===== config.mk =====
export PLATFORM = ihp-sg13g2
export DESIGN_NAME = ccip_rdreq_arbiter
export DESIGN_NICKNAME = d
export VERILOG_FILES = /design/src/rtl/ccip_rdreq_arbiter.sv
export SDC_FILE = /design/constraint.sdc
export NUM_CORES = 1
export LEC_CHECK = 0
export ABC_AREA = 1
export BUFFER_PORTS_ARGS = -buffer_cell sg13g2_buf_4
export CAP_MARGIN = 20
export CORE_AREA = 20 20 444 447
export CTS_CLUSTER_SIZE = 7
export DETAILED_ROUTE_END_ITERATION = 16
export DIE_AREA = 0 0 464 467
export PLACE_DENSITY_LB_ADDON = 0.12
export RECOVER_POWER = 25
export SLEW_MARGIN = 20
export SYNTH_ARGS = -nofsm -noshare
export SYNTH_HDL_FRONTEND = slang
export SYNTH_SLANG_ARGS = --single-unit

===== constraint.sdc =====
create_clock -name clk -period 5.3 [get_ports clk]
set_clock_uncertainty 0.2 [all_clocks]
set_input_delay 0.265 -clock clk [delete_from_list [all_inputs] [get_ports clk]]
set_output_delay 0.265 -clock clk [all_outputs]
set_load 0.05 [all_outputs]

===== src/rtl/ccip_rdreq_arbiter.sv =====
// Round-robin arbiter sharing the CCI-P C0 Tx read-request channel between
// NUM_REQ requesters. Requests are tagged with {seq, id} in mdata, each
// requester is limited to MAX_OUTSTANDING in-flight reads, and C0 Rx read
// responses are steered back to the requester named in the returned tag.
module ccip_rdreq_arbiter #(
  parameter int unsigned NUM_REQ         = 4,
  parameter int unsigned MAX_OUTSTANDING = 8,
  parameter int unsigned ADDR_WIDTH      = 42
) (
  input  logic                          clk,
  input  logic                          SoftReset_n,
  input  logic                          arb_enable,
  input  logic [NUM_REQ-1:0]            req_valid,
  output logic [NUM_REQ-1:0]            req_ready,
  input  logic [NUM_REQ*ADDR_WIDTH-1:0] req_addr,
  input  logic [NUM_REQ*2-1:0]          req_vc,
  input  logic [NUM_REQ*4-1:0]          req_reqtype,
  input  logic                          C0TxAlmFull,
  output logic                          C0TxRdValid,
  output logic [1:0]                    C0TxHdr_vc,
  output logic [3:0]                    C0TxHdr_reqtype,
  output logic [ADDR_WIDTH-1:0]         C0TxHdr_addr,
  output logic [15:0]                   C0TxHdr_mdata,
  input  logic                          C0RxRdValid,
  input  logic [15:0]                   C0RxHdr_mdata,
  input  logic [511:0]                  C0RxData,
  output logic [NUM_REQ-1:0]            rsp_valid,
  output logic [511:0]                  rsp_data,
  output logic [7:0]                    rsp_seq,
  output logic [NUM_REQ*8-1:0]          outstanding,
  output logic                          idle,
  output logic                          err_badtag,
  output logic                          err_underflow
);

  localparam int unsigned PtrW   = (NUM_REQ > 1) ? $clog2(NUM_REQ) : 1;
  localparam logic [7:0]  MaxOut = 8'(MAX_OUTSTANDING);

  // State
  logic [PtrW-1:0]       rr_ptr_q, rr_ptr_d;
  logic [7:0]            seq_q [NUM_REQ];
  logic [7:0]            seq_d [NUM_REQ];
  logic [7:0]            cnt_q [NUM_REQ];
  logic [7:0]            cnt_d [NUM_REQ];
  logic                  tx_valid_q, tx_valid_d;
  logic [1:0]            tx_vc_q, tx_vc_d;
  logic [3:0]            tx_type_q, tx_type_d;
  logic [ADDR_WIDTH-1:0] tx_addr_q, tx_addr_d;
  logic [15:0]           tx_mdata_q, tx_mdata_d;
  logic [NUM_REQ-1:0]    rsp_valid_q, rsp_valid_d;
  logic [511:0]          rsp_data_q, rsp_data_d;
  logic [7:0]            rsp_seq_q, rsp_seq_d;
  logic                  err_badtag_q, err_badtag_d;
  logic                  err_underflow_q, err_underflow_d;

  // Arbitration signals
  logic [NUM_REQ-1:0]    eligible;
  logic                  grant_found;
  logic                  grant_go;
  logic [PtrW-1:0]       grant_idx;
  logic [PtrW-1:0]       scan_idx;
  logic [ADDR_WIDTH-1:0] sel_addr;
  logic [1:0]            sel_vc;
  logic [3:0]            sel_type;
  logic [7:0]            sel_seq;

  // Response decode
  logic [7:0]            rsp_id;
  logic                  rsp_id_ok;
  logic                  rsp_hit;
  logic [NUM_REQ-1:0]    rsp_sel;
  logic                  underflow_hit;
  logic                  any_outstanding;

  assign rsp_id    = C0RxHdr_mdata[7:0];
  assign rsp_id_ok = (rsp_id < 8'(NUM_REQ));
  assign rsp_hit   = C0RxRdValid && rsp_id_ok;

  // Eligibility and rotating first-eligible search starting at rr_ptr
  always_comb begin
    grant_found = 1'b0;
    grant_idx   = '0;
    scan_idx    = '0;
    for (int unsigned i = 0; i < NUM_REQ; i++) begin
      eligible[i] = req_valid[i] && (cnt_q[i] < MaxOut);
    end
    for (int unsigned k = 0; k < NUM_REQ; k++) begin
      scan_idx = PtrW'((32'(rr_ptr_q) + k) % NUM_REQ);
      if (!grant_found && eligible[scan_idx]) begin
        grant_found = 1'b1;
        grant_idx   = scan_idx;
      end
    end
  end

  // Almost-full and enable gate the grant in the same cycle (no skid)
  assign grant_go = arb_enable && !C0TxAlmFull && grant_found;

  // One-hot ready and header mux for the winning requester
  always_comb begin
    sel_addr = '0;
    sel_vc   = '0;
    sel_type = '0;
    sel_seq  = '0;
    for (int unsigned i = 0; i < NUM_REQ; i++) begin
      req_ready[i] = grant_go && (grant_idx == PtrW'(i));
      if (req_ready[i]) begin
        sel_addr = req_addr[i*ADDR_WIDTH +: ADDR_WIDTH];
        sel_vc   = req_vc[i*2 +: 2];
        sel_type = req_reqtype[i*4 +: 4];
        sel_seq  = seq_q[i];
      end
    end
  end

  // Next-state for Tx header, pointer, per-requester counters and response path
  always_comb begin
    tx_valid_d = grant_go;
    tx_vc_d    = tx_vc_q;
    tx_type_d  = tx_type_q;
    tx_addr_d  = tx_addr_q;
    tx_mdata_d = tx_mdata_q;
    rr_ptr_d   = rr_ptr_q;
    if (grant_go) begin
      tx_vc_d    = sel_vc;
      tx_type_d  = sel_type;
      tx_addr_d  = sel_addr;
      tx_mdata_d = {sel_seq, 8'(grant_idx)};
      rr_ptr_d   = (grant_idx == PtrW'(NUM_REQ - 1)) ? '0 : grant_idx + PtrW'(1);
    end

    underflow_hit = 1'b0;
    for (int unsigned i = 0; i < NUM_REQ; i++) begin
      rsp_sel[i] = rsp_hit && (rsp_id == 8'(i));
      seq_d[i]   = req_ready[i] ? seq_q[i] + 8'd1 : seq_q[i];
      cnt_d[i]   = cnt_q[i];
      // A response for a requester with nothing in flight strobes but never decrements
      if (rsp_sel[i] && (cnt_q[i] == 8'd0)) begin
        underflow_hit = 1'b1;
      end
      if (req_ready[i] && !(rsp_sel[i] && (cnt_q[i] != 8'd0))) begin
        cnt_d[i] = cnt_q[i] + 8'd1;
      end else if (!req_ready[i] && rsp_sel[i] && (cnt_q[i] != 8'd0)) begin
        cnt_d[i] = cnt_q[i] - 8'd1;
      end
    end

    rsp_valid_d     = rsp_sel;
    rsp_data_d      = rsp_hit ? C0RxData : rsp_data_q;
    rsp_seq_d       = rsp_hit ? C0RxHdr_mdata[15:8] : rsp_seq_q;
    err_badtag_d    = err_badtag_q || (C0RxRdValid && !rsp_id_ok);
    err_underflow_d = err_underflow_q || underflow_hit;
  end

  // State registers with asynchronous active-low reset
  always_ff @(posedge clk or negedge SoftReset_n) begin
    if (!SoftReset_n) begin
      rr_ptr_q        <= '0;
      tx_valid_q      <= 1'b0;
      tx_vc_q         <= '0;
      tx_type_q       <= '0;
      tx_addr_q       <= '0;
      tx_mdata_q      <= '0;
      rsp_valid_q     <= '0;
      rsp_data_q      <= '0;
      rsp_seq_q       <= '0;
      err_badtag_q    <= 1'b0;
      err_underflow_q <= 1'b0;
      for (int unsigned i = 0; i < NUM_REQ; i++) begin
        seq_q[i] <= '0;
        cnt_q[i] <= '0;
      end
    end else begin
      rr_ptr_q        <= rr_ptr_d;
      tx_valid_q      <= tx_valid_d;
      tx_vc_q         <= tx_vc_d;
      tx_type_q       <= tx_type_d;
      tx_addr_q       <= tx_addr_d;
      tx_mdata_q      <= tx_mdata_d;
      rsp_valid_q     <= rsp_valid_d;
      rsp_data_q      <= rsp_data_d;
      rsp_seq_q       <= rsp_seq_d;
      err_badtag_q    <= err_badtag_d;
      err_underflow_q <= err_underflow_d;
      for (int unsigned i = 0; i < NUM_REQ; i++) begin
        seq_q[i] <= seq_d[i];
        cnt_q[i] <= cnt_d[i];
      end
    end
  end

  // Packed count output and idle detection
  always_comb begin
    any_outstanding = 1'b0;
    for (int unsigned i = 0; i < NUM_REQ; i++) begin
      outstanding[i*8 +: 8] = cnt_q[i];
      if (cnt_q[i] != 8'd0) begin
        any_outstanding = 1'b1;
      end
    end
  end

  assign idle            = !any_outstanding && !tx_valid_q;
  assign C0TxRdValid     = tx_valid_q;
  assign C0TxHdr_vc      = tx_vc_q;
  assign C0TxHdr_reqtype = tx_type_q;
  assign C0TxHdr_addr    = tx_addr_q;
  assign C0TxHdr_mdata   = tx_mdata_q;
  assign rsp_valid       = rsp_valid_q;
  assign rsp_data        = rsp_data_q;
  assign rsp_seq         = rsp_seq_q;
  assign err_badtag      = err_badtag_q;
  assign err_underflow   = err_underflow_q;

endmodule


==> results.json, run 1 <==
{
  "status": "finished, violations left",
  "violations": "max-fanout violations",
  "final_core_util": 0.452,
  "vias": 24000,
  "crit_top_cell": "buf_1",
  "ctsHtreeMaxLevel": 4,
  "syn_to_final_growth_pct": 67.6,
  "clkTransAtPathRegs_ps": 20,
  "ff2ff_setup_slack_ps": 1440,
  "grt_usage": 0.110,
  "min_to": "seq_q[30]$_DFFE_PN0P_",
  "dr_wl_metal3_um": 87800,
  "die-area_sq_mm": 0.217,
  "fp.dieH_um": 467,
  "ys_seq_area_frac": 0.659,
  "syn_avg_cell_area_sq_um": 24.7,
  "core_area_sq_mm": 0.179,
  "timing_hold_violations_final": 0,
  "place_area_sq_mm": 0.0687,
  "worst_ep_arrival_time_ps": 3890,
  "top_layer_used": "Metal5",
  "slowest_delay_ps": 400,
  "r2r_cells": 20,
  "regToRegEndpoint": "C0TxHdr_addr[24]$_DFFE_PN0P_",
  "p_leak_nw": 6970,
  "grt_max_degree": 17,
  "seqPwrFrac": 0.479,
  "ios": 1357,
  "synthesis.instances": 1959,
  "start_kind": "flip-flop",
  "place_ws_ps": 2040,
  "fin_tns_setup_ps": 0,
  "cp_max_fo": 8,
  "ant_nets": 0,
  "cts_setup_buffers": 0,
  "io_buffers": 1350,
  "min_from": "seq_q[30]$_DFFE_PN0P_",
  "p_switching_mw": 4.48,
  "netlist_area_sq_mm": 0.0484,
  "routedWlPerCell_um": 45.8,
  "fin_crit_ps": 3860,
  "clockPowerShare": 0.274,
  "synth_warnings": 1,
  "postLayoutCellArea_sq_mm": 0.0812,
  "drtPass1Iterations": 5,
  "grt_pass1_wl_um": 257000,
  "dp.cells": 3430,
  "hpwl_um": 158000,
  "fin_crit_sh": 0.728,
  "cts_buffers": 110,
  "worst-setup-path-type": "flip-flop to flip-flop",
  "worstMarginPinSlew_ps": 440,
  "clockBufferDepth": 3,
  "finalSetupViolCount": 0,
  "drt-metal2-wl_um": 99700,
  "yosysUniqueCellTypes": 33,
  "nets": 4906,
  "cap_viol_max_count": 0,
  "cts_tree": "done",
  "clock.fmax_mhz": 259,
  "grt_setup_unrepaired": "no",
  "postCtsHoldBufs": 635,
  "slew_violations": 0,
  "clk_latency_ps": 350,
  "r2r-start": "outstanding[19]$_DFFE_PN0P_",
  "cts_root_buffer": "buf_16",
  "first_iter_violations": 1236,
  "cpMaxStageDelayCell": "dlygate4sd3_1",
  "maxSlewHeadroom": 0.825,
  "grt_overflow": 0,
  "antenna_found_initial": 5,
  "layout_common_cells": "buf_4, buf_1, dfrbpq_1",
  "combPwrFrac": 0.246,
  "drive_above_1_share": 0.262,
  "grt_pass1_vias": 26300,
  "endpoint_kind": "flip-flop",
  "ys_ff_latch": 651,
  "setup_ws_ps": 1440,
  "via_per_inst": 5.74,
  "clock-sinks": 651,
  "wl_metal4_um": 3620,
  "initial_utilization": 0.270,
  "crit_chain": "nor2_1, nand2_2, nor3_1, nand2_1, nand3_1, nand2_2, nand3_1, nand2_1, nand2_1, nand2b_1, nor2_1, buf_1, buf_1, buf_1, buf_1, buf_1, a22oi_1, dlygate4sd3_1, nand4_1, dlygate4sd3_1",
  "routed_wl_um": 191000,
  "layout.cells.non_filler": 4178,
  "max-vdd-ir-drop_uv": 3620,
  "layout_commonest_cell": "buf_4",
  "required_ps": 5330,
  "crit_family": "buffers and inverters",
  "drc": 0,
  "power_density_mw_per_mm2": 210,
  "cts.repair.resized": 0,
  "nWellTaps": 0,
  "swShare": 0.263,
  "fillerInstances": 10200,
  "hold_depth": 1,
  "totalPowerFinal_mw": 17.1,
  "drv_fanout": 1,
  "antenna_cells": 0,
  "hold_path.class": "flip-flop to flip-flop",
  "die_w_um": 464,
  "fp-row-count": 112,
  "intPower_mw": 12.6,
  "multiInputGateArea_sq_mm": 0.0150,
  "seq_area_sq_mm": 0.0319,
  "gp_congestion": 0.673,
  "path_buf_inv": 7,
  "worst_hold_slack_ps": 71.3
}
[logic make-up after synthesis]
kind of cell / after synthesis / synth area share
AND/OR/NAND/NOR: 451 / 0.0789
flip-flops: 651 / 0.659
XOR/XNOR: 52 / 0.0156
multiplexers: 520 / 0.195
AO/OA/AOI/OAI: 95 / 0.0212
buffers and inverters: 189 / 0.0307
other: 1 / 0.000150
[final cells by class]
type / instances / area share
flip-flops and latches: 651 / 0.393
multi-input cells: 1118 / 0.185
clock buffers: 113 / 0.0632
repair buffers: 2221 / 0.353
inverters: 69 / 0.00532
tie cells: 6 / 0.000537
[per-layer routing]
metal	vias to the layer above	global-route usage
Metal1	11800	-
Metal2	11800	0.263
Metal3	386	0.182
Metal4	14	0.00321
Metal5	-	0
[worst max-delay path by stage]
stage / start / end / slack (ps) / depth (start not counted)
floorplan: outstanding[27]$_DFFE_PN0P_ / outstanding[21]$_DFFE_PN0P_ / 3120 / 20
global route: outstanding[19]$_DFFE_PN0P_ / C0TxHdr_addr[19]$_DFFE_PN0P_ / 1160 / 20
detailed placement: C0RxHdr_mdata[4] / rsp_data[114]$_DFFE_PN0P_ / 2040 / 13
CTS: outstanding[19]$_DFFE_PN0P_ / C0TxHdr_addr[19]$_DFFE_PN0P_ / 1470 / 20
global placement: C0RxHdr_mdata[4] / rsp_data[154]$_DFFE_PN0P_ / 2100 / 13
finish: outstanding[19]$_DFFE_PN0P_ / C0TxHdr_addr[24]$_DFFE_PN0P_ / 1440 / 20
[synthesized netlist by cell type]
master,instances,share of area
nor2_2,7,0.0016
inv_8,2,0.00075
nand3b_1,1,0.00026
a22oi_1,70,0.016
nand4_1,51,0.011
nor2_1,53,0.0079
nand2b_1,13,0.0024
nor3_2,10,0.0034
a21oi_2,6,0.0018
inv_4,3,0.00067
or3_1,1,0.00026
or4_1,1,0.00030
a21oi_1,5,0.00094
a221oi_1,1,0.00030
nand2_1,221,0.033
buf_2,10,0.0019
xor2_1,13,0.0039
inv_2,8,0.0012
nand2_2,18,0.0040
o21ai_1,12,0.0022
xnor2_1,39,0.012
nor2b_1,5,0.00094
nor2b_2,1,0.00026
dfrbpq_1,651,0.66
nor3_1,20,0.0037
buf_4,9,0.0027
mux2_1,520,0.19
tielo,1,0.00015
inv_1,56,0.0063
buf_1,95,0.014
nand3_1,49,0.0092
a21o_1,1,0.00026
buf_8,6,0.0029
[sequential cells by signal, summed over array words and instances, names as in the netlist]
register / count
err_underflow: 1
err_badtag: 1
rsp_valid: 4
C0TxHdr_mdata: 10
C0TxRdValid: 1
C0TxHdr_vc: 2
rr_ptr_q: 2
seq_q: 32
C0TxHdr_addr: 42
C0TxHdr_reqtype: 4
rsp_data: 512
outstanding: 32
rsp_seq: 8
[power groups by stage]
stage | sequential [mW] | clock [mW] | combinational (mW)
after floorplan | 9.42 | 0 | 0.872
after global placement | 8.23 | 0 | 3.94
after detailed placement | 8.25 | 0 | 3.94
after CTS | 8.21 | 4.72 | 4.52
after global routing | 8.25 | 4.91 | 4.42
final | 8.18 | 4.68 | 4.21
(Power assumes the default switching activity.)
==> inputs of run 2 (changes only) <==
--- a/config.mk
+++ b/config.mk
@@ -8,10 +8,10 @@
 export ABC_AREA = 1
 export BUFFER_PORTS_ARGS = -buffer_cell sg13g2_buf_4
 export CAP_MARGIN = 20
-export CORE_AREA = 20 20 444 447
+export CORE_AREA = 20 20 447 450
 export CTS_CLUSTER_SIZE = 7
 export DETAILED_ROUTE_END_ITERATION = 16
-export DIE_AREA = 0 0 464 467
+export DIE_AREA = 0 0 467 470
 export PLACE_DENSITY_LB_ADDON = 0.12
 export RECOVER_POWER = 25
 export SLEW_MARGIN = 20
==> constraint.sdc (replaced) <==
create_clock -name clk -period 3.3 [get_ports clk]
set_clock_uncertainty 0.2 [all_clocks]
set_input_delay 0.165 -clock clk [delete_from_list [all_inputs] [get_ports clk]]
set_output_delay 0.165 -clock clk [all_outputs]
set_load 0.05 [all_outputs]
==> run 2 against run 1 <==
The run still ends with max-fanout violations unresolved. Largest cell class unchanged. First-iteration DRC count is 6.7% lower. Global-route usage is 0.22 points lower. Die area is 1.3% higher.
==> results.json, run 2 (synthesized netlist as in run 1, its figures left out) <==
{
  "fp.dieH_um": 470,
  "setup_ws_ps": 303,
  "violations": "max-fanout violations",
  "r2r_cells": 17,
  "grt_pass1_vias": 26600,
  "timing_hold_violations_final": 0,
  "layout_commonest_cell": "buf_4",
  "drt-metal2-wl_um": 98900,
  "required_ps": 3330,
  "p_leak_nw": 7120,
  "endpoint_kind": "flip-flop",
  "syn_to_final_growth_pct": 70.5,
  "io_buffers": 1350,
  "grt_usage": 0.108,
  "ctsHtreeMaxLevel": 4,
  "place_area_sq_mm": 0.0688,
  "regToRegEndpoint": "C0TxHdr_addr[25]$_DFFE_PN0P_",
  "drv_fanout": 1,
  "drive_above_1_share": 0.295,
  "worst_hold_slack_ps": 73.7,
  "grt_pass1_wl_um": 257000,
  "fp-row-count": 113,
  "cts_tree": "done",
  "place_ws_ps": 591,
  "cp_max_fo": 8,
  "clkTransAtPathRegs_ps": 20,
  "final_core_util": 0.453,
  "worst-setup-path-type": "flip-flop to flip-flop",
  "power_density_mw_per_mm2": 333,
  "min_to": "seq_q[30]$_DFFE_PN0P_",
  "hpwl_um": 156000,
  "clock.fmax_mhz": 334,
  "ant_nets": 0,
  "gp_congestion": 0.625,
  "routedWlPerCell_um": 45.1,
  "fillerInstances": 10200,
  "ios": 1357,
  "drtPass1Iterations": 5,
  "slew_violations": 0,
  "finalSetupViolCount": 0,
  "core_area_sq_mm": 0.182,
  "ff2ff_setup_slack_ps": 300,
  "die_w_um": 467,
  "fin_crit_ps": 3000,
  "antenna_cells": 0,
  "routed_wl_um": 190000,
  "clk_latency_ps": 350,
  "cap_viol_max_count": 0,
  "start_kind": "flip-flop",
  "hold_path.class": "flip-flop to flip-flop",
  "worst_ep_arrival_time_ps": 3030,
  "via_per_inst": 5.71,
  "fin_crit_sh": 0.908,
  "dr_wl_metal3_um": 88100,
  "maxSlewHeadroom": 0.844,
  "hold_depth": 1,
  "grt_setup_unrepaired": "no",
  "grt_overflow": 0,
  "wl_metal4_um": 2790,
  "die-area_sq_mm": 0.219,
  "cts_root_buffer": "buf_16",
  "worstMarginPinSlew_ps": 391,
  "min_from": "seq_q[30]$_DFFE_PN0P_",
  "first_iter_violations": 1153,
  "nets": 4938,
  "nWellTaps": 0,
  "initial_utilization": 0.266,
  "r2r-start": "outstanding[19]$_DFFE_PN0P_",
  "postLayoutCellArea_sq_mm": 0.0826,
  "drc": 0,
  "clock-sinks": 651,
  "antenna_found_initial": 8,
  "fin_tns_setup_ps": 0,
  "largest_reg_flops": 512,
  "max-vdd-ir-drop_uv": 7960,
  "vias": 24100,
  "status": "finished, violations left",
  "clockBufferDepth": 3,
  "cts_buffers": 110,
  "grt_max_degree": 17,
  "layout_common_cells": "buf_4, dlygate4sd3_1, dfrbpq_1"
}
==> run 2: changes by cell type in the layout (fill, tap and decap cells not counted), sizes merged <==
cell         before   now
dlygate4sd3     635   652
buf            1698  1714
dlygate4sd2       1     0
==> run 2: per-stage QoR <==
stage	total power [mW]	std cells
floorplan	16.5	1964
global placement	19.5	3440
detailed placement	19.6	3440
CTS	28.0	4205
global route	28.4	4210
finish	27.5	4210
==> run 2: final cells by class <==
| class | count | area (sq um) | area share |
|---|---|---|---|
| Multi-Input combinational cell | 1118 | 15000 | 0.182 |
| Timing Repair Buffer | 2253 | 30000 | 0.364 |
| Tie cell | 6 | 43.5 | 0.000527 |
| Inverter | 69 | 435 | 0.00527 |
| Clock buffer | 113 | 5130 | 0.0621 |
| Sequential cell | 651 | 31900 | 0.386 |
==> run 2: worst max path at each step <==
| stage | slack [ps] | startpoint | end | cells after the start |
|---|---|---|---|---|
| 5_1_grt | 30 | outstanding[19]$_DFFE_PN0P_ | C0TxHdr_addr[25]$_DFFE_PN0P_ | 18 |
| 4_1_cts | 110 | outstanding[28]$_DFFE_PN0P_ | C0TxHdr_addr[30]$_DFFE_PN0P_ | 14 |
| 6_report | 300 | outstanding[19]$_DFFE_PN0P_ | C0TxHdr_addr[25]$_DFFE_PN0P_ | 17 |
| 3_3_place_gp | 670 | outstanding[19]$_DFFE_PN0P_ | C0TxHdr_addr[7]$_DFFE_PN0P_ | 15 |
| 2_1_floorplan | 1120 | outstanding[27]$_DFFE_PN0P_ | outstanding[21]$_DFFE_PN0P_ | 20 |
| 3_5_place_dp | 590 | outstanding[28]$_DFFE_PN0P_ | C0TxHdr_addr[7]$_DFFE_PN0P_ | 13 |
==> run 2: metal layers <==
layer   vias up  global-route usage  part of all wire
Metal5        -                   0           0.00069
Metal4       20             0.00146             0.015
Metal3      374               0.180              0.46
Metal2    11800               0.257              0.52
Metal1    11800                   -                 -
==> run 2: critical path, stage by stage, from the launching register on <==
cell,delay (ps)
dfrbpq_1,220
nor2_1,100
nand2_2,80
nor3_1,130
nand2_1,120
nand3_1,80
nand2_2,80
nand3_1,60
nand2_1,80
nand2b_1,240
nor2_2,120
buf_8,110
buf_2,150
buf_1,200
a22oi_1,100
dlygate4sd3_1,400
nand4_1,50
dlygate4sd3_1,370
==> run 2: what timing repair did <==
item | CTS | global route
endpoints found under the setup margin | 0 | 14
hold buffers | 652 | 0
endpoints found under the hold margin | 595 | 0
setup buffers | 0 | 5
resized for setup | 0 | 2
==> run 2: report_power, final <==
| part | total (mW) | internal (mW) | switching, mW |
|---|---|---|---|
| Clock | 7.54 | 4.96 | 2.57 |
| Sequential | 13.2 | 12.5 | 0.611 |
| Combinational | 6.82 | 2.79 | 4.03 |
==> inputs of run 3 (changes only) <==
--- a/config.mk
+++ b/config.mk
@@ -5,14 +5,13 @@
 export SDC_FILE = /design/constraint.sdc
 export NUM_CORES = 1
 export LEC_CHECK = 0
-export ABC_AREA = 1
 export BUFFER_PORTS_ARGS = -buffer_cell sg13g2_buf_4
 export CAP_MARGIN = 20
-export CORE_AREA = 20 20 447 450
+export CORE_AREA = 18 18 443 446
 export CTS_CLUSTER_SIZE = 7
 export DETAILED_ROUTE_END_ITERATION = 16
-export DIE_AREA = 0 0 467 470
-export PLACE_DENSITY_LB_ADDON = 0.12
+export DIE_AREA = 0 0 461 464
+export PLACE_DENSITY = 0.56
 export RECOVER_POWER = 25
 export SLEW_MARGIN = 20
 export SYNTH_ARGS = -nofsm -noshare
==> run 3 against run 2 <==
The flow still finishes with violations (max-fanout violations). Sequential power is essentially flat. Power shrank 5.3%. Global-route usage increased by 0.92 points. Die area shrank 2.5%. Design area rose by 0.48%. Via count shrank 2.1%. Largest power group unchanged.
==> results.json, run 3 <==
{
  "place_area_sq_mm": 0.0693,
  "nWellTaps": 0,
  "synth_area_leaders": "dfrbpq_1, mux2_1, buf_1",
  "routedWlPerCell_um": 48.4,
  "syn_avg_cell_area_sq_um": 26.0,
  "layout_commonest_cell": "buf_4",
  "power_density_mw_per_mm2": 314,
  "fp-row-count": 112,
  "nets": 4861,
  "clkTransAtPathRegs_ps": 20,
  "hold_path.class": "flip-flop to flip-flop",
  "largest_reg_flops": 512,
  "initial_utilization": 0.273,
  "core_area_sq_mm": 0.180,
  "cap_viol_max_count": 0,
  "yosysTopAreaCell": "dfrbpq_1",
  "ios": 1357,
  "die-area_sq_mm": 0.214,
  "fin_crit_ps": 3090,
  "postLayoutCellArea_sq_mm": 0.0830,
  "maxSlewHeadroom": 0.786,
  "routed_wl_um": 200000,
  "die_w_um": 461,
  "vias": 23500,
  "regToRegEndpoint": "C0TxHdr_addr[20]$_DFFE_PN0P_",
  "drtPass1Iterations": 4,
  "clock-sinks": 651,
  "yosysUniqueCellTypes": 34,
  "grt_usage": 0.117,
  "violations": "max-fanout violations",
  "timing_hold_violations_final": 0,
  "io_buffers": 1350,
  "ff2ff_setup_slack_ps": 210,
  "hpwl_um": 165000,
  "dp.cells": 3342,
  "max-vdd-ir-drop_uv": 9400,
  "synth_top_area_share": 0.649,
  "drv_fanout": 1,
  "layout.cells.non_filler": 4133,
  "antenna_cells": 0,
  "slew_violations": 0,
  "grt_pass1_wl_um": 266000,
  "synth_warnings": 1,
  "hold_depth": 1,
  "r2r-start": "outstanding[19]$_DFFE_PN0P_",
  "fin_tns_setup_ps": 0,
  "grt_max_degree": 17,
  "worstMarginPinSlew_ps": 536,
  "ys_seq_area_frac": 0.649,
  "synth_top_flop_cell": "dfrbpq_1",
  "synthesis.instances": 1886,
  "cts_tree": "done",
  "first_iter_violations": 1144,
  "syn_to_final_growth_pct": 69.0,
  "clock.fmax_mhz": 324,
  "finalSetupViolCount": 0,
  "grt_setup_unrepaired": "no",
  "ys_ff_latch": 651,
  "layout_common_cells": "buf_4, dlygate4sd3_1, dfrbpq_1",
  "netlist_area_sq_mm": 0.0491,
  "drc": 0,
  "drive_above_1_share": 0.275,
  "yosysMostFrequentCell": "dfrbpq_1",
  "worst_hold_slack_ps": 75.6,
  "min_from": "seq_q[23]$_DFFE_PN0P_",
  "min_to": "seq_q[23]$_DFFE_PN0P_",
  "required_ps": 3320,
  "fin_crit_sh": 0.935,
  "worst-setup-path-type": "flip-flop to flip-flop",
  "synth_commonest_cells": "dfrbpq_1, mux2_1, buf_1, o21ai_1, a22oi_1",
  "endpoint_kind": "flip-flop",
  "r2r_cells": 14,
  "final_core_util": 0.462,
  "gp_congestion": 0.674,
  "p_leak_nw": 6930,
  "ctsHtreeMaxLevel": 4,
  "cp_max_fo": 8,
  "start_kind": "flip-flop",
  "via_per_inst": 5.70,
  "fp.dieH_um": 464,
  "clockBufferDepth": 3,
  "status": "finished, violations left",
  "worst_ep_arrival_time_ps": 3100,
  "cts_buffers": 110,
  "clk_latency_ps": 350,
  "cts_root_buffer": "buf_16",
  "ant_nets": 0,
  "grt_pass1_vias": 26600,
  "grt_overflow": 0,
  "antenna_found_initial": 7
}
## run 3: changes by cell type in the layout (fill, tap and decap cells not counted), moves of 10 or more
cell / change
buf_1: +67
buf_4: -66
dlygate4sd3_1: +26
mux2_1: +118
nand2_1: -193
nand2_2: -17
nand3_1: -28
nand4_1: -42
nor2_1: -32
nor3_2: -10
o21ai_1: +60
## run 3: layout make-up
cell class | count | area [sq um]
inverters | 64 | 361
multi-input cells | 1013 | 15500
flip-flops and latches | 651 | 31900
fillers | 9900 | 96700
clock buffers | 113 | 5130
tie cells | 6 | 43.5
repair buffers | 2286 | 30000
## run 3: cell families after synthesis
family	share of synthesized area
buffers and inverters	0.0344
other	0.000148
DFF	0.649
xor gates and xnor gates	0.0160
AOI/OAI and AO/OA	0.0324
and+or+nand+nor	0.0319
muxes	0.236
## run 3: power breakdown
group	internal, mW	total, mW	switching (mW)
sequential	12.4	13.0	0.591
clock	4.97	7.54	2.57
combinational	2.08	5.51	3.43
## run 3: worst max-delay path, cell delays in order (launching register included)
cell	delay, ps
dfrbpq_1	180
buf_1	150
or4_1	280
nor3_1	120
o21ai_1	110
nand3_1	120
buf_4	170
buf_1	180
buf_1	180
buf_2	170
mux2_1	180
dlygate4sd3_1	380
a22oi_1	90
dlygate4sd3_1	400
o21ai_1	40
## run 3: stage by stage
step                power [mW]  setup WS (ps)
floorplan                 15.7           1270
CTS                       26.6            149
global route              26.8           21.1
detailed placement        18.6            774
finish                    26.0            215
global placement          18.6            857
## run 3: how the worst max path moves through the flow
stage	start	to	slack, ps	cells past startpoint
finish	outstanding[19]$_DFFE_PN0P_	C0TxHdr_addr[20]$_DFFE_PN0P_	210	14
global route	outstanding[27]$_DFFE_PN0P_	C0TxHdr_addr[7]$_DFFE_PN0P_	20	13
CTS	outstanding[19]$_DFFE_PN0P_	C0TxHdr_addr[9]$_DFFE_PN0P_	150	14
detailed placement	outstanding[28]$_DFFE_PN0P_	seq_q[2]$_DFFE_PN0P_	770	9
global placement	outstanding[28]$_DFFE_PN0P_	seq_q[2]$_DFFE_PN0P_	860	9
floorplan	outstanding[28]$_DFFE_PN0P_	outstanding[26]$_DFFE_PN0P_	1270	12
## run 3: routing by layer
metal	GRT usage	vias up	wire length, um
Metal5	0	-	207
Metal4	0.00167	24	2560
Metal3	0.203	313	96000
Metal2	0.269	11600	101000
Metal1	-	11600	-
## run 3: timing repair
action,CTS,global route
gates resized for setup,0,3
setup buffers,0,0
hold endpoints to repair,596,0
hold buffers,678,0
setup endpoints to repair,0,13
